==> src/rtl/dcsk_rx_correlator.sv <==
`default_nettype none
// +----------------------------------------------------------------------------+
// | Module      : dcsk_rx_correlator                                           |
// | Description : DCSK receive correlator. Buffers the reference half-symbol,  |
// |               correlates the data half against it and emits a hard bit.    |
// |               Optional macro DCSK_CORR_OUT_EN exposes the correlation sum. |
// | Revision    : 1.0  initial release                                         |
// +----------------------------------------------------------------------------+
module dcsk_rx_correlator #(
  parameter int SPREAD_FACTOR = 2,
  parameter int CHIP_W        = 8
) (
  input  logic                                    clk,
  input  logic                                    rst,
  input  logic                                    chip_valid,
  input  logic signed [CHIP_W-1:0]                chip_in,
  input  logic                                    frame_start,
  output logic [$clog2(2*SPREAD_FACTOR)-1:0]      chip_index,
  output logic                                    bit_valid,
  output logic                                    bit_out,
  output logic                                    busy
`ifdef DCSK_CORR_OUT_EN
  ,
  output logic signed [2*CHIP_W+$clog2(SPREAD_FACTOR):0] corr_out
`endif
);

  localparam int ACC_W     = 2*CHIP_W + $clog2(SPREAD_FACTOR) + 1;
  localparam int PROD_W    = 2*CHIP_W;
  localparam int IDX_W     = $clog2(2*SPREAD_FACTOR);
  localparam int REF_IDX_W = $clog2(SPREAD_FACTOR);

  localparam logic [IDX_W-1:0] C_REF_LAST  = IDX_W'(SPREAD_FACTOR - 1);
  localparam logic [IDX_W-1:0] C_DATA_LAST = IDX_W'(2*SPREAD_FACTOR - 1);
  localparam logic [IDX_W-1:0] C_SF        = IDX_W'(SPREAD_FACTOR);
  localparam logic [IDX_W-1:0] C_ONE       = IDX_W'(1);

  localparam logic [0:0] ST_REF  = 1'b0;
  localparam logic [0:0] ST_DATA = 1'b1;

  logic [0:0]               r_state;
  logic signed [CHIP_W-1:0] r_ref_buf [SPREAD_FACTOR];
  logic signed [ACC_W-1:0]  r_acc;

  logic [REF_IDX_W-1:0]     w_ref_wr_idx;
  logic [REF_IDX_W-1:0]     w_data_idx;
  logic signed [CHIP_W-1:0] w_ref_sel;
  logic signed [PROD_W-1:0] w_prod;
  logic signed [ACC_W-1:0]  w_sum;

  assign w_ref_wr_idx = REF_IDX_W'(chip_index);
  assign w_data_idx   = REF_IDX_W'(chip_index - C_SF);
  assign w_ref_sel    = r_ref_buf[w_data_idx];
  // Size casts of signed operands sign-extend, giving a full-width signed product.
  assign w_prod       = PROD_W'(chip_in) * PROD_W'(w_ref_sel);
  assign w_sum        = r_acc + ACC_W'(w_prod);
  assign busy         = (chip_index != '0);

  // Reference storage needs no reset; its contents are only read after being written.
  always_ff @(posedge clk) begin
    if (chip_valid) begin
      if (frame_start) begin
        r_ref_buf[0] <= chip_in;
      end else if (r_state == ST_REF) begin
        r_ref_buf[w_ref_wr_idx] <= chip_in;
      end
    end
  end

  always_ff @(posedge clk) begin
    if (rst) begin
      r_state    <= ST_REF;
      chip_index <= '0;
      r_acc      <= '0;
      bit_valid  <= 1'b0;
      bit_out    <= 1'b0;
`ifdef DCSK_CORR_OUT_EN
      corr_out   <= '0;
`endif
    end else begin
      bit_valid <= 1'b0;
      if (chip_valid) begin
        if (frame_start) begin
          // Resynchronise: discards any partial symbol, including one on its last chip.
          r_state    <= ST_REF;
          chip_index <= C_ONE;
        end else if (r_state == ST_REF) begin
          if (chip_index == C_REF_LAST) begin
            r_state <= ST_DATA;
            r_acc   <= '0;
          end
          chip_index <= chip_index + C_ONE;
        end else begin
          if (chip_index == C_DATA_LAST) begin
            r_state    <= ST_REF;
            chip_index <= '0;
            bit_valid  <= 1'b1;
            bit_out    <= ~w_sum[ACC_W-1];
`ifdef DCSK_CORR_OUT_EN
            corr_out   <= w_sum;
`endif
          end else begin
            r_acc      <= w_sum;
            chip_index <= chip_index + C_ONE;
          end
        end
      end
    end
  end

endmodule
`default_nettype wire

==> config.mk <==
export PLATFORM = asap7
export DESIGN_NAME = dcsk_rx_correlator
export DESIGN_NICKNAME = d
export VERILOG_FILES = /design/src/rtl/dcsk_rx_correlator.sv
export SDC_FILE = /design/constraint.sdc
export NUM_CORES = 1
export LEC_CHECK = 0
export BUFFER_PORTS_ARGS = -buffer_cell BUFx2_ASAP7_75t_R
export CAP_MARGIN = 20
export CORE_ASPECT_RATIO = 1.2
export CORE_MARGIN = 1
export CORE_UTILIZATION = 40
export CORNER = WC
export CTS_BUF_LIST = BUFx8_ASAP7_75t_R
export DETAILED_ROUTE_END_ITERATION = 7
export REMOVE_ABC_BUFFERS = 1
export SYNTH_ARGS = -nofsm -noshare
export SYNTH_HDL_FRONTEND = slang
export SYNTH_SLANG_ARGS = --single-unit
==> constraint.sdc <==
# times in ps, capacitances in fF
create_clock -name clk -period 1730 [get_ports clk]
set_input_delay 259.5 -clock clk [delete_from_list [all_inputs] [get_ports clk]]
set_output_delay 259.5 -clock clk [all_outputs]
set_load 2 [all_outputs]
==> asap7_excerpts/config.mk <==
# Some lines of asap7/config.mk
# The design's config.mk overrides what is set with ?=.
export DONT_USE_CELLS          = *x1p*_ASAP7* *xp*_ASAP7*
export DONT_USE_CELLS          += SDF* ICG*
export IO_PLACER_H             ?= M4
export IO_PLACER_V             ?= M5
export PLACE_DENSITY ?= 0.60
export MIN_ROUTING_LAYER       ?= M2
export MIN_CLK_ROUTING_LAYER   ?= M4
export MAX_ROUTING_LAYER       ?= M7
==> asap7_excerpts/tech.lef <==
# Some lines of asap7/lef/asap7_tech_1x_201209.lef
LAYER M2
  TYPE ROUTING ;
  DIRECTION HORIZONTAL ;
  WIDTH 0.018 ;
  PITCH 0.045 0.036 ;
END M2
LAYER M3
  TYPE ROUTING ;
  DIRECTION VERTICAL ;
  PITCH 0.036 ;
  WIDTH 0.018 ;
END M3
LAYER M4
  TYPE ROUTING ;
  DIRECTION HORIZONTAL ;
  PITCH 0.048 ;
  WIDTH 0.024 ;
END M4
LAYER M5
  TYPE ROUTING ;
  DIRECTION VERTICAL ;
  PITCH 0.048 ;
  WIDTH 0.024 ;
END M5
LAYER M6
  TYPE ROUTING ;
  DIRECTION HORIZONTAL ;
  PITCH 0.064 ;
  WIDTH 0.032 ;
END M6
LAYER M7
  TYPE ROUTING ;
  DIRECTION VERTICAL ;
  PITCH 0.064 ;
  WIDTH 0.032 ;
  TYPE ROUTING ;
  DIRECTION VERTICAL ;
END M7
# Some lines of asap7/lef/asap7sc7p5t_28_R_1x_220121a.lef
SITE asap7sc7p5t
  CLASS CORE ;
  SIZE 0.054 BY 0.270 ;
END asap7sc7p5t
==> asap7_excerpts/setRC.tcl <==
# Some lines of asap7/setRC.tcl
# kohm/um and fF/um, for estimates until the routed wires are extracted.
set_layer_rc -layer M2 -resistance 4.62311E-02 -capacitance 1.84542E-01
set_layer_rc -layer M3 -resistance 3.63251E-02 -capacitance 1.53955E-01
set_layer_rc -layer M4 -resistance 2.03083E-02 -capacitance 1.89434E-01
set_layer_rc -layer M5 -resistance 1.93005E-02 -capacitance 1.71593E-01
set_layer_rc -layer M6 -resistance 1.18619E-02 -capacitance 1.76146E-01
set_layer_rc -layer M7 -resistance 1.25311E-02 -capacitance 1.47030E-01
set_wire_rc -signal -resistance 3.23151E-02 -capacitance 1.73323E-01
set_wire_rc -clock -resistance 5.13971E-02 -capacitance 1.44549E-01
==> asap7_excerpts/cells.lib <==
/* Parts of the Liberty data used for synthesis and timing (excerpt, values as in the source). It
   holds, for a selection of cell families, the type with the most instances after synthesis of the
   first run. Some cells of the worst setup path after synthesis of the first run are included.
   Delay tables are given for some arcs of that path, cut to the rows and columns near its slews and
   loads. Where several tables fit an arc's edges, the slowest sets its delay; tables that set no
   delay on this path are left out. Further tables are examples, with their first few index points
   only. Units and nominal conditions, the same in each file, are given once. Other cells,
   attributes and tables are omitted. */
/* asap7/lib/NLDM/asap7sc7p5t_INVBUF_RVT_SS_nldm_220122.lib.gz */
library (asap7sc7p5t_INVBUF_RVT_SS_nldm_211120) {
  delay_model : table_lookup;
  capacitive_load_unit (1,ff);
  leakage_power_unit : "1pW";
  time_unit : "1ps";
  voltage_unit : "1V";
  input_threshold_pct_fall : 50;
  input_threshold_pct_rise : 50;
  nom_temperature : 100;
  nom_voltage : 0.63;
  output_threshold_pct_fall : 50;
  output_threshold_pct_rise : 50;
  slew_lower_threshold_pct_fall : 10;
  slew_lower_threshold_pct_rise : 10;
  slew_upper_threshold_pct_fall : 90;
  slew_upper_threshold_pct_rise : 90;
  operating_conditions (PVT_0P63V_100C) {
    process : 1;
    temperature : 100;
    voltage : 0.63;
  }
  lu_table_template (delay_template_7x7_x1) {
    variable_1 : input_net_transition;
    variable_2 : total_output_net_capacitance;
  }
  cell (BUFx3_ASAP7_75t_R) {
    area : 0.08748;
    pin (Y) {
      direction : output;
      function : "A";
      timing () {
        related_pin : "A";
        timing_sense : positive_unate;
        timing_type : combinational;
        cell_rise (delay_template_7x7_x1) {
          index_1 ("5, 10, 20, 40");
          index_2 ("1.44, 2.88");
          values ( \
            "21.6123, 25.3873", \
            "23.3848, 27.1437", \
            "27.1431, 30.8771", \
            "33.8486, 37.6256" \
          );
        }
      }
    }
    pin (A) {
      direction : input;
      capacitance : 0.587707;
    }
  }
  cell (INVx1_ASAP7_75t_R) {
    area : 0.04374;
    leakage_power () {
      value : 707.158;
    }
    pin (Y) {
      direction : output;
      function : "!A";
      timing () {
        related_pin : "A";
        timing_sense : negative_unate;
        timing_type : combinational;
        cell_fall (delay_template_7x7_x1) {
          index_1 ("40, 80");
          index_2 ("1.44, 2.88");
          values ( \
            "23.5335, 31.9242", \
            "32.2549, 44.0278" \
          );
        }
      }
    }
    pin (A) {
      direction : input;
      capacitance : 0.578766;
    }
  }
}
/* asap7/lib/NLDM/asap7sc7p5t_OA_RVT_SS_nldm_211120.lib.gz */
library (asap7sc7p5t_OA_RVT_SS_nldm_211120) {
  lu_table_template (delay_template_7x7_x1) {
    variable_1 : input_net_transition;
    variable_2 : total_output_net_capacitance;
  }
  cell (OA22x2_ASAP7_75t_R) {
    area : 0.1458;
    pin (Y) {
      direction : output;
      function : "(A1 * B1) + (A1 * B2) + (A2 * B1) + (A2 * B2)";
      timing () {
        related_pin : "B1";
        timing_sense : positive_unate;
        timing_type : combinational;
        when : "(A1 * !A2 * !B2)";
        cell_fall (delay_template_7x7_x1) {
          index_1 ("5, 10, 20");
          index_2 ("2.88, 5.76");
          values ( \
            "45.1298, 54.1945", \
            "46.4798, 55.5454", \
            "48.9814, 58.0479" \
          );
        }
      }
    }
    pin (A1) {
      direction : input;
      capacitance : 0.505509;
    }
    pin (A2) {
      direction : input;
      capacitance : 0.543659;
    }
    pin (B1) {
      direction : input;
      capacitance : 0.46075;
    }
    pin (B2) {
      direction : input;
      capacitance : 0.51334;
    }
  }
}
/* asap7/lib/NLDM/asap7sc7p5t_SIMPLE_RVT_SS_nldm_211120.lib.gz */
library (asap7sc7p5t_SIMPLE_RVT_SS_nldm_211120) {
  lu_table_template (delay_template_7x7_x1) {
    variable_1 : input_net_transition;
    variable_2 : total_output_net_capacitance;
  }
  power_lut_template (power_template_7x7_x1) {
    variable_1 : input_transition_time;
    variable_2 : total_output_net_capacitance;
  }
  cell (AND2x2_ASAP7_75t_R) {
    area : 0.08748;
    leakage_power () {
      value : 2258.46;
    }
    pin (Y) {
      direction : output;
      function : "(A * B)";
    }
    pin (A) {
      direction : input;
      capacitance : 0.447496;
    }
    pin (B) {
      direction : input;
      capacitance : 0.490388;
    }
  }
  cell (AND3x1_ASAP7_75t_R) {
    area : 0.08748;
    pin (Y) {
      direction : output;
      function : "(A * B * C)";
      timing () {
        related_pin : "A";
        timing_sense : positive_unate;
        timing_type : combinational;
        cell_fall (delay_template_7x7_x1) {
          index_1 ("20, 40");
          index_2 ("0.72, 1.44");
          values ( \
            "25.5733, 29.5653", \
            "31.5268, 35.6471" \
          );
        }
      }
    }
    pin (A) {
      direction : input;
      capacitance : 0.548668;
    }
    pin (B) {
      direction : input;
      capacitance : 0.511133;
    }
    pin (C) {
      direction : input;
      capacitance : 0.510343;
    }
  }
  cell (FAx1_ASAP7_75t_R) {
    area : 0.20412;
    leakage_power () {
      value : 2874.07;
    }
    pin (CON) {
      direction : output;
      function : "(!A * !B) + (!A * !CI) + (!B * !CI)";
      internal_power () {
        related_pin : "CI";
        when : "(!A * B)";
        rise_power (power_template_7x7_x1) {
          index_1 ("5, 10");
          index_2 ("0.72, 1.44, 2.88");
          values ( \
            "0.164031, 0.164615, 0.165384", \
            "0.163031, 0.16404, 0.165001" \
          );
        }
      }
    }
    pin (SN) {
      direction : output;
      function : "(A * B * !CI) + (A * !B * CI) + (!A * B * CI) + (!A * !B * !CI)";
    }
    pin (A) {
      direction : input;
      capacitance : 1.68142;
    }
    pin (B) {
      direction : input;
      capacitance : 1.83977;
    }
    pin (CI) {
      direction : input;
      capacitance : 1.3961;
    }
  }
  cell (MAJx2_ASAP7_75t_R) {
    area : 0.13122;
    pin (Y) {
      direction : output;
      function : "(A * B) + (A * C) + (B * C)";
      timing () {
        related_pin : "C";
        timing_sense : positive_unate;
        timing_type : combinational;
        when : "(!A * B)";
        cell_fall (delay_template_7x7_x1) {
          index_1 ("20, 40, 80, 160");
          index_2 ("1.44, 2.88");
          values ( \
            "45.5792, 51.0205", \
            "50.9122, 56.3438", \
            "59.708, 65.3224", \
            "71.9974, 77.8851" \
          );
        }
      }
    }
    pin (A) {
      direction : input;
      capacitance : 0.55588;
    }
    pin (B) {
      direction : input;
      capacitance : 1.04623;
    }
    pin (C) {
      direction : input;
      capacitance : 0.882621;
    }
  }
  cell (NOR2x1_ASAP7_75t_R) {
    area : 0.08748;
    pin (Y) {
      direction : output;
      function : "(!A * !B)";
      timing () {
        related_pin : "A";
        timing_sense : negative_unate;
        timing_type : combinational;
        cell_rise (delay_template_7x7_x1) {
          index_1 ("20, 40");
          index_2 ("1.44, 2.88");
          values ( \
            "23.1218, 32.4145", \
            "27.9085, 37.6717" \
          );
        }
      }
    }
    pin (A) {
      direction : input;
      capacitance : 0.940205;
    }
    pin (B) {
      direction : input;
      capacitance : 0.955654;
    }
  }
  cell (XNOR2x1_ASAP7_75t_R) {
    area : 0.17496;
    pin (Y) {
      direction : output;
      function : "(A * B) + (!A * !B)";
      timing () {
        related_pin : "B";
        timing_sense : positive_unate;
        timing_type : combinational;
        when : "A";
        cell_rise (delay_template_7x7_x1) {
          index_1 ("20, 40, 80");
          index_2 ("0.72, 1.44");
          values ( \
            "31.7014, 34.9456", \
            "36.5161, 39.725", \
            "44.2024, 47.5741" \
          );
        }
      }
    }
    pin (A) {
      direction : input;
      capacitance : 1.3931;
    }
    pin (B) {
      direction : input;
      capacitance : 1.40192;
    }
  }
  cell (XNOR2x2_ASAP7_75t_R) {
    area : 0.16038;
    leakage_power () {
      value : 3279.96;
    }
    pin (Y) {
      direction : output;
      function : "(A * B) + (!A * !B)";
      internal_power () {
        related_pin : "B";
        when : "!A";
        rise_power (power_template_7x7_x1) {
          index_1 ("5, 10");
          index_2 ("1.44, 2.88, 5.76");
          values ( \
            "0.379542, 0.384957, 0.390199", \
            "0.376069, 0.38137, 0.386632" \
          );
        }
      }
    }
    pin (A) {
      direction : input;
      capacitance : 0.902191;
    }
    pin (B) {
      direction : input;
      capacitance : 0.858791;
    }
  }
}
Use of the excerpt's cells after synthesis of the first run.
Instances and area: INVx1 (number 95, area of all instances 4.155 µm²); AND2x2 (number 69, area of all instances 6.036 µm²); FAx1 (number 61, area of all instances 12.451 µm²); XNOR2x2 (number 48, area of all instances 7.698 µm²); NOR2x1 (number 34, area of all instances 2.974 µm²); MAJx2 (number 21, area of all instances 2.756 µm²); XNOR2x1 (number 10, area of all instances 1.750 µm²); AND3x1 (number 4, area of all instances 0.350 µm²); OA22x2 (number 1, area of all instances 0.146 µm²); BUFx3 (number 1, area of all instances 0.087 µm²); types not in the excerpt (25) (number 207, area of all instances 29.729 µm²); total (number 551, area of all instances 68.132 µm²).

Cell delays on the worst setup path before layout of the first run. Ideal clock, no wire load.

Path type: in2reg. Input arrival: 259.5 ps.

Arcs: BUFx2 (timing arc A to Y, transitions fall to fall, input slew 0.0 ps, load 5.91 fF, arc delay 39.0 ps); NAND2x1 (timing arc A to Y, transitions fall to rise, input slew 36.2 ps, load 1.84 fF, arc delay 33.8 ps); FAx1 (timing arc B to CON, transitions rise to fall, input slew 46.8 ps, load 1.68 fF, arc delay 44.9 ps); FAx1 (timing arc CON to SN, transitions fall to rise, input slew 55.1 ps, load 1.39 fF, arc delay 39.1 ps); FAx1 (timing arc CI to SN, transitions rise to fall, input slew 88.9 ps, load 1.79 fF, arc delay 113.3 ps); XOR2x2 (timing arc A to Y, transitions fall to rise, input slew 77.1 ps, load 1.84 fF, arc delay 68.6 ps); FAx1 (timing arc B to CON, transitions rise to fall, input slew 24.5 ps, load 1.85 fF, arc delay 38.9 ps); FAx1 (timing arc CON to SN, transitions fall to rise, input slew 64.1 ps, load 0.58 fF, arc delay 31.0 ps); INVx1 (timing arc A to Y, transitions rise to fall, input slew 58.4 ps, load 1.61 fF, arc delay 28.7 ps); AND3x1 (timing arc A to Y, transitions fall to fall, input slew 30.2 ps, load 0.51 fF, arc delay 27.4 ps); BUFx2 (timing arc A to Y, transitions fall to fall, input slew 11.4 ps, load 2.62 fF, arc delay 33.6 ps); NOR2x1 (timing arc A to Y, transitions fall to rise, input slew 20.6 ps, load 1.84 fF, arc delay 25.8 ps); [2 not listed]; FAx1 (timing arc CI to CON, transitions rise to fall, input slew 29.2 ps, load 1.97 fF, arc delay 39.3 ps); FAx1 (timing arc CI to CON, transitions fall to rise, input slew 56.3 ps, load 2.86 fF, arc delay 71.2 ps); MAJx2 (timing arc B to Y, transitions rise to rise, input slew 114.3 ps, load 0.81 fF, arc delay 61.5 ps); AOI221x1 (timing arc B1 to Y, transitions rise to fall, input slew 19.1 ps, load 2.29 fF, arc delay 37.0 ps); MAJx2 (timing arc C to Y, transitions fall to fall, input slew 61.9 ps, load 0.46 fF, arc delay 52.0 ps); OA22x2 (timing arc B1 to Y, transitions fall to fall, input slew 16.0 ps, load 3.30 fF, arc delay 49.3 ps); MAJx2 (timing arc C to Y, transitions fall to fall, input slew 28.7 ps, load 0.85 fF, arc delay 45.7 ps); OA221x2 (timing arc A2 to Y, transitions fall to fall, input slew 17.8 ps, load 1.79 fF, arc delay 59.1 ps); OAI22x1 (timing arc B1 to Y, transitions fall to rise, input slew 23.3 ps, load 1.40 fF, arc delay 26.6 ps); XNOR2x1 (timing arc B to Y, transitions rise to rise, input slew 39.5 ps, load 0.37 fF, arc delay 34.8 ps); AO32x1 (timing arc B2 to Y, transitions rise to rise, input slew 21.1 ps, load 0.59 fF, arc delay 35.7 ps); BUFx3 (timing arc A to Y, transitions rise to rise, input slew 19.8 ps, load 0.52 fF, arc delay 24.7 ps).

Arrival time: 1376.0 ps. Required time: 1702.7 ps. Setup slack: 326.7 ps.

==> results of run 1 <==
[stage by stage]
| step | instances | hold slack (ps) | util (%) | instance area, µm² | setup slack, ps |
|---|---|---|---|---|---|
| floorplan | 525 | 96.3 | - | 66.1 | 411 |
| global placement | 645 | 100 | 42.2 | 70.3 | 288 |
| detailed placement | 645 | 101 | 42.2 | 70.3 | 266 |
| CTS | 653 | 102 | 42.8 | 71.5 | 287 |
| global route | 653 | 106 | 42.8 | 71.5 | 228 |
| finish | 653 | 100 | 42.8 | 71.5 | 290 |
[worst max-delay path: cells and delay by family, from the launching register on]
family	cells	cell delay [ps]
AO/OA/AOI/OAI	5	281
XOR/XNOR	1	45
adder cells (fa/ha/maj)	9	682
buffers and inverters	5	181
flip-flops	1	130
AND/OR/NAND/NOR	2	96
[area by class of cell]
type	instances	area (µm²)	share of cell area, %
multi-input cells	389	50.2	70.3
inverters	96	4.24	5.94
clock inverters	3	0.277	0.388
flip-flops and latches	40	11.7	16.3
repair buffers	16	1.17	1.63
clock buffers	5	0.875	1.22
well taps	104	3.03	4.24
[layer usage]
layer  global-route usage, %  vias to the layer above
M3                      15.4                      141
M2                      15.5                     2431
M7                         0                        -
M5                      1.48                        0
M1                         -                     1541
M6                         0                        0
M4                      1.54                       14
[synth_stat cells (all sizes together) (9+ instances only)]
cell type   n  area [µm²]
XOR2       18        2.93
AOI21       9        1.05
INV        96        4.24
BUF        26        2.03
MAJ        21        2.76
AND2       71        6.33
FA         61        12.5
NOR2       34        2.97
XNOR2      58        9.45
NAND2      23        2.01
AO32       10        1.17
DFFHQN     40        11.7
OA21       11        1.12
OR2        10       0.904
OAI22      11        1.60
AO21       26        2.29
[worst paths after layout]
| kind | from | end | cells after the start |
|---|---|---|---|
| worst min-delay path | r_acc[17] | r_acc[17] | 2 |
| worst max-delay path | flop | r_acc[14] | 22 |
| worst max register to register | flop | r_acc[14] | 22 |
| worst min register to register | r_acc[17] | r_acc[17] | 2 |
[flip-flops by register name, indices dropped and copies added, names as in the netlist, named ones only]
name	flops
bit_out	1
bit_valid	1
chip_index	2
r_acc	18
r_ref_buf	16
r_state	1
[cells by family after synthesis]
family / after synthesis / share of synthesized area (%)
compound gates: 81 / 13.7
xor+xnor: 76 / 18.2
fa+ha+maj: 82 / 22.3
buf+inv: 122 / 9.20
flops: 40 / 17.1
simple gates: 150 / 19.5
==> key figures, run 1 <==
Floorplanning
  • Die outline height: approximately 16 µm
  • Initial core utilization: between 40 and 50%
  • Core ar.: about 170 µm²
  • # rows: 52
  • Die ar.: ~230 µm²
  • I/O Pins: 17
  • Die W: around 14 µm

Clock tree
  • Post-CTS Setup Inserts: 0
  • CTS resizes: 0
  • Clk Latency, worst-skew pair: 72 ps
  • CTS Buf Count: 5
  • Clock H-tree levels: 2
  • Clock-pin slew on the worst setup and hold paths: about 29 ps
  • CTS Root Cell: BUFx8
  • Post-CTS Hold Fix Bufs: 0
  • Clock buffer depth: 2
  • Clk sink count: 40
  • CTS tree: built

Route
  • DRC: 0
  • Routed length on M4: about 75 µm
  • DR WL M3: 643 µm
  • Wire length on M2: roughly 450 µm
  • Top routing layer in use: M5
  • Via density: about 6.3
  • DRT Wirelength: ~1200 µm
  • Post-DR wirelength/cell: 1.82 µm
  • First drt pass iteration count: 3
  • Vias: between 4000 and 5000
  • Initial DRC count: 71
  • ANT nets after route: 0

Final layout
  • Filler Cell Count: 804
  • Nets: slightly above 600
  • Antenna diodes: 0
  • Most common cell after layout, fill and taps aside: INVx1
  • Most frequent cells in the layout: 95 x INVx1, 69 x AND2x2, 61 x FAx1, 48 x XNOR2x2, 40 x DFFHQNx1
  • Syn-to-layout area delta: 4.88%
  • Share of post-route cells with drive strength above 1: a little under two fifths

Timing
  • Endpoints failing hold: 0
  • Crit share post-route: a little over four fifths
  • Setup repair after global routing missed its margin: false
  • Actual slew at the worst max-slew pin: between 200 and 250 ps
  • Fmax: just under 0.7 GHz
  • Final setup fails: 0
  • Setup TNS: 0 ps
  • Slew headroom: between 20% and 30%
  • Final Slew Violations: 0
  • Minimum clock period: roughly 1400 ps
  • Clk_skew: approximately 4.6 ps

Flow run
  • Max Cap Viol: 0

Placed design
  • Buffers on Ports: 16
  • Post-DP HPWL: slightly above 900 µm
  • Gpl congestion: approximately 0.53

Yosys
  • Synth warn: 1
  • Mean Syn Cell Area: between 0.1 and 0.15 µm²
  • Synthesized area: approximately 68 µm²
  • Top FF cell, synth: DFFHQNx1
  • Synth Register Bits: 40
  • Post-synthesis sequential area ratio: approximately 17%
  • Mapped Cells: 551
  • Synth unique cells: 35
  • FFs w/ async S/R, synth: 0%

Min path
  • Hold Crit Class: reg2reg

Global route
  • First-pass GRT wire length: 2040 µm
  • Largest net degree at the start of global routing: 21
  • Grt ovf: 0
  • Vias in the first global route: ~4200
  • GRT Overall Usage: 7.03%

Critical path
  • Worst R2R Setup Slack: ~290 ps
  • Crit path max-delay cell type: FAx1
  • Worst Path Max Fanout: 10
  • CP Cell Sequence: INVx4 -> AO21x1 -> NOR2x1 -> FAx1 -> INVx1 -> FAx1 -> INVx1 -> FAx1 -> INVx1 -> FAx1 -> FAx1 -> INVx1 -> FAx1 -> MAJx2 -> AOI221x1 -> MAJx2 -> OA22x2 -> MAJx2 -> OA221x2 -> XOR2x2 -> OAI22x1 -> AND2x2
  • Max incr delay on CP: between 100 and 150 ps
  • Most used cell, CP: FAx1
  • Crit path launch type: flop
  • WS Path Type: reg2reg
  • WP data required: 1784 ps
  • Crit path DAT: roughly 1500 ps
  • CP endpoint kind: flop

Status
  • Status: finished, final reports clean
Power of run 1 is not shown: default switching activity piles up to over one toggle a cycle in this logic, so the estimate is an artifact.
==> run 2: changes to the inputs <==
Clock period 1730 ps to 1390 ps, I/O delays scaled along.
==> run 2 against run 1 <==
Routed wire length rose by 4.9%. Via count grew 0.51%. Cell count is 4.6% higher. Worst setup slack lost 230 ps. Critical path type unchanged. Largest cell class unchanged.
==> key figures, run 2 (synthesized netlist as in run 1, its figures left out) <==
Placed design
  • Buffers on Ports: 16 (unchanged)
  • Post-DP HPWL: 1050 µm (+12%)
  • Dpl cell area: 71.7 µm² (+2.0%)
  • Gpl congestion: 0.552 (+3.6%)
  • Inst Count DP: 664 (+2.9%)

Critical path
  • Crit path launch type: flop
  • Crit path DAT: 1380 ps (-113 ps)
  • Worst Path Max Fanout: 7 (-3)
  • CP endpoint kind: flop
  • WP data required: 1442 ps (-342 ps)
  • WS Path Type: reg2reg

Clock tree
  • Clk Latency, worst-skew pair: 72 ps (about the same)
  • Clk sink count: 40 (unchanged)
  • CTS tree: built
  • Clock H-tree levels: 2 (unchanged)
  • CTS Root Cell: BUFx8
  • Clock buffer depth: 2 (unchanged)
  • Post-CTS Hold Fix Bufs: 0 (unchanged)
  • CTS Buf Count: 5 (unchanged)
  • Clock-pin slew on the worst setup and hold paths: 28 ps (about the same)

Floorplanning
  • # rows: 52 (unchanged)
  • Initial core utilization: 40.8% (unchanged)
  • Die ar.: 227 µm² (unchanged)
  • I/O Pins: 17 (unchanged)
  • Die outline height: 16.3 µm (unchanged)
  • Die W: 13.9 µm (unchanged)
  • Core ar.: 167 µm² (unchanged)

Timing
  • Minimum clock period: 1328 ps (-112 ps)
  • Endpoints failing hold: 0 (unchanged)
  • Final Slew Violations: 0 (unchanged)
  • Clk_skew: 4.51 ps (-0.0451 ps)
  • Crit share post-route: 95.5% (+12 points)
  • Slew headroom: 24.6% (+2.3 points)
  • Fmax: 0.753 GHz (+8.4%)
  • Actual slew at the worst max-slew pin: 241 ps (-7.27 ps)
  • Final setup fails: 0 (unchanged)

Route
  • DRC: 0 (unchanged)
  • First drt pass iteration count: 2 (-1)
  • DRT Wirelength: 1250 µm (+4.9%)
  • Top routing layer in use: M5
  • Post-DR wirelength/cell: 1.83 µm (+0.27%)
  • ANT nets after route: 0 (unchanged)
  • Initial DRC count: 67 (-5.6%)
  • Wire length on M2: 437 µm (-2.7%)
  • Via density: 6.07 (-3.9%)
  • Routed length on M4: 65 µm (-13%)
  • Vias: 4148 (+0.51%)
  • DR WL M3: 706 µm (+9.8%)

Final layout
  • Most common cell after layout, fill and taps aside: INVx1
  • Syn-to-layout area delta: 8.11%
  • Final core occ: 44.2% (+1.3 points)
  • Regs by FF count: r_acc (18), r_ref_buf (16), chip_index (2)
  • Layout Cells excl Fill: 683 (+4.6%)
  • Top reg by flops: r_acc
  • Max reg flops: 18 (unchanged)
  • Share of post-route cells with drive strength above 1: 41.6% (+3.4 points)
  • Most frequent cells in the layout: 95 x INVx1, 69 x AND2x2, 61 x FAx1, 48 x XNOR2x2, 46 x BUFx2
  • Nets: 651 (+4.8%)
  • Antenna diodes: 0 (unchanged)
  • Fin area: 73.7 µm² (+3.1%)

Global route
  • First-pass GRT wire length: 2050 µm (+0.44%)
  • Grt ovf: 0 (unchanged)
  • Largest net degree at the start of global routing: 21 (unchanged)
  • GRT Overall Usage: 7.21% (+0.18 points)
  • Vias in the first global route: 4206 (-0.28%)

Status
  • Status: finished, final reports clean

Flow run
  • Max Cap Viol: 0 (unchanged)

Min path
  • Hold Crit Class: reg2reg
## run 2: cell count changes in the layout (fill, tap and decap cells not counted)
cell,previous run,this run
BUFx2,16,46
DFFHQNx1,40,39
DFFHQNx2,0,1
## run 2: path summary, 6_finish.rpt
path / cells past startpoint / from / slack [ps] / end
max: 24 / flop / 62 / r_acc[14]
min: 2 / r_acc[17] / 104 / r_acc[17]
max reg2reg: 24 / flop / 62 / r_acc[14]
min reg2reg: 2 / r_acc[17] / 104 / r_acc[17]
## run 2: layout make-up
cell class                      count  area (µm²)
Inverter                           96        4.24
Multi-Input combinational cell    389        50.2
Clock buffer                        5       0.875
Tap cell                          104        3.03
Sequential cell                    40        11.7
Timing Repair Buffer               46        3.35
Fill cell                         851        93.1
Clock inverter                      3       0.277
## run 2: critical path: stages (launching register included)
cell and delay [ps]:
DFFHQNx2 94, BUFx2 44, AND2x2 34, AOI21x1 44
NAND2x1 35, FAx1 104, FAx1 105, XOR2x2 62
FAx1 78, INVx1 32, AND3x1 57, NOR2x1 33
FAx1 39, INVx1 30, FAx1 61, FAx1 70
OA211x2 64, AOI221x1 42, MAJx2 47, OA22x2 44
OA31x2 45, OA221x2 36, XOR2x2 43, OAI22x1 21
AND2x2 39
## run 2: stage by stage
step	TNS [ps]	worst slack (ps)	hold slack, ps
floorplan	0	71.2	96.3
CTS	0	5.44	106
detailed placement	-14.7	-11.3	104
global route	-4.62	-2.95	108
global placement	0	12.4	104
finish	0	62.1	104
## run 2: metal layers
metal | vias up | GRT usage (%)
M7 | - | 0
M6 | 0 | 0
M5 | 0 | 2.08
M4 | 20 | 1.62
M3 | 121 | 16.6
M2 | 2408 | 14.4
M1 | 1599 | -
## run 2: repair_timing
action | CTS | global route
setup endpoints to repair | 1 | 2
gates resized for setup | 1 | 0
setup buffers | 0 | 11
pin swaps | 0 | 12
hold endpoints to repair | 0 | 0
Power of run 2 is left out for the same reason.
==> run 3: changes to the inputs <==
Settings changed: CELL_PAD_IN_SITES_DETAIL_PLACEMENT set to 1, CELL_PAD_IN_SITES_GLOBAL_PLACEMENT set to 2, CORE_MARGIN 1 to 2, PLACE_DENSITY_LB_ADDON set to 0.1.
==> run 3 against run 2 <==
Clock-buffer cell count is the same. Worst hold slack gained 1.2 ps. Non-clock buffer count did not move. Routed wire length increased by 9.4%. Die area is 28% higher. Cell count unchanged. Design area grew 0.14%. Sequential cell count unchanged. Largest cell class unchanged.
==> key figures, run 3 (synthesized netlist as in run 1, its figures left out) <==
Global route
  • Largest net degree at the start of global routing: 20 (-4.8%)
  • First-pass GRT wire length: 2240 µm (+9.3%)
  • Grt ovf: 0 (unchanged)
  • Vias in the first global route: 4338 (+3.1%)
  • GRT Overall Usage: 6.07% (-1.1 points)

Timing
  • Setup TNS: 0 ps (unchanged)
  • Minimum clock period: 1328 ps (+0.00550 ps)
  • Crit share post-route: 95.5% (about the same)
  • Worst setup margin: 62.1 ps (-0.00550 ps)
  • Actual slew at the worst max-slew pin: 221 ps (-20.4 ps)
  • Slew headroom: 31.0% (+6.4 points)
  • Fmax: 0.753 GHz (about the same)
  • Final setup fails: 0 (unchanged)
  • Endpoints failing hold: 0 (unchanged)
  • Final Slew Violations: 0 (unchanged)
  • Clk_skew: 4.46 ps (-0.0504 ps)

Floorplanning
  • Die W: 15.9 µm (+14%)
  • I/O Pins: 17 (unchanged)
  • Die outline height: 18.3 µm (+12%)
  • # rows: 52 (unchanged)
  • Core ar.: 166 µm² (-0.45%)
  • Initial core utilization: 41.0% (+0.19 points)
  • Die ar.: 291 µm² (+28%)

Placed design
  • Post-DP HPWL: 1170 µm (+12%)
  • Buffers on Ports: 16 (unchanged)
  • Gpl congestion: 0.573 (+3.9%)
  • Place WS: -1.18 ps (+10.1 ps)
  • Dpl cell area: 71.8 µm² (+0.12%)

Critical path
  • Worst Path Max Fanout: 9 (+2)
  • Worst R2R Setup Slack: 62 ps (about the same)
  • Crit path launch type: flop
  • WP data required: 1443 ps (about the same)
  • WS Path Type: reg2reg
  • Crit path DAT: 1381 ps (about the same)
  • CP endpoint kind: flop

Final layout
  • Filler Cell Count: 1079 (+27%)
  • Most common cell after layout, fill and taps aside: INVx1
  • Regs by FF count: r_acc (18), r_ref_buf (16), chip_index (2)
  • Final core occ: 44.4% (+0.26 points)
  • Top reg by flops: r_acc
  • Antenna diodes: 0 (unchanged)
  • Syn-to-layout area delta: 8.26%
  • Share of post-route cells with drive strength above 1: 41.6% (unchanged)
  • Fin area: 73.8 µm² (+0.14%)
  • Nets: 651 (unchanged)
  • Most frequent cells in the layout: 95 x INVx1, 69 x AND2x2, 61 x FAx1, 48 x XNOR2x2, 41 x BUFx2
  • Max reg flops: 18 (unchanged)

Route
  • Post-DR wirelength/cell: 2.00 µm (+9.4%)
  • ANT nets after route: 0 (unchanged)
  • Initial DRC count: 118 (+76%)
  • DRT Wirelength: 1360 µm (+9.4%)
  • First drt pass iteration count: 4 (+2)
  • Vias: 4193 (+1.1%)
  • DRC: 0 (unchanged)
  • Via density: 6.14 (+1.1%)

Clock tree
  • CTS Root Cell: BUFx8
  • Clk sink count: 40 (unchanged)
  • Clk Latency, worst-skew pair: 71 ps (about the same)
  • Post-CTS Hold Fix Bufs: 0 (unchanged)
  • CTS Buf Count: 5 (unchanged)
  • Clock buffer depth: 2 (unchanged)
  • Clock-pin slew on the worst setup and hold paths: 27 ps (about the same)
  • Clock H-tree levels: 2 (unchanged)
  • CTS tree: built

Status
  • Status: finished, final reports clean

Min path
  • Hold Crit Start: r_acc[0]
  • Hold Crit Class: reg2reg

Flow run
  • Max Cap Viol: 0 (unchanged)
==> run 3: metrics by stage <==
stage	hold WS, ps	cells
6_report	105	683
5_1_grt	112	683
4_1_cts	106	673
3_5_place_dp	105	665
3_3_place_gp	104	665
2_1_floorplan	96.3	525
==> run 3: path summary, 6_finish.rpt <==
check | end | cells past startpoint
max | r_acc[14] | 25
min reg2reg | r_acc[0] | 2
max reg2reg | r_acc[14] | 25
min | r_acc[0] | 2
==> run 3: repair_timing <==
action,in CTS,in global routing
setup buffers,0,10
endpoints found under the hold margin,0,0
resized for setup,0,4
setup endpoints to repair,0,4
==> run 3: routing by layer <==
metal	part of all wire, %	global-route usage (%)	wire length, µm	vias up
M1	-	-	-	1600
M2	38	13.0	522	2488
M3	56	13.5	765	89
M4	3.8	1.39	52	16
M5	1.8	1.25	24	0
M6	0	0	0	0
M7	0	0	0	-
==> run 3: critical path, cell delays in order (launching register included) <==
cell and delay (ps):
DFFHQNx2 119, BUFx2 49, AND2x2 32, AOI21x1 27
BUFx4f 47, AND2x2 44, MAJx2 42, FAx1 100
XOR2x2 62, FAx1 80, INVx1 32, AND3x1 57
NOR2x1 33, FAx1 38, INVx1 30, FAx1 67
FAx1 65, OA211x2 69, AOI221x1 38, MAJx2 45
OA22x2 45, OA31x2 45, OA221x2 37, XOR2x2 44
OAI22x1 21, AND2x2 38
==> run 3: cell type report <==
class / count / area [µm²] / share of cell area [%]
inverter: 96 / 4.24 / 5.75
multi-input combinational: 389 / 50.2 / 68.1
clock inverter: 3 / 0.219 / 0.297
timing repair buffer: 46 / 3.51 / 4.76
tap: 104 / 3.03 / 4.11
clock buffer: 5 / 0.875 / 1.19
sequential: 40 / 11.7 / 15.8
Power of run 3 is left out for the same reason.
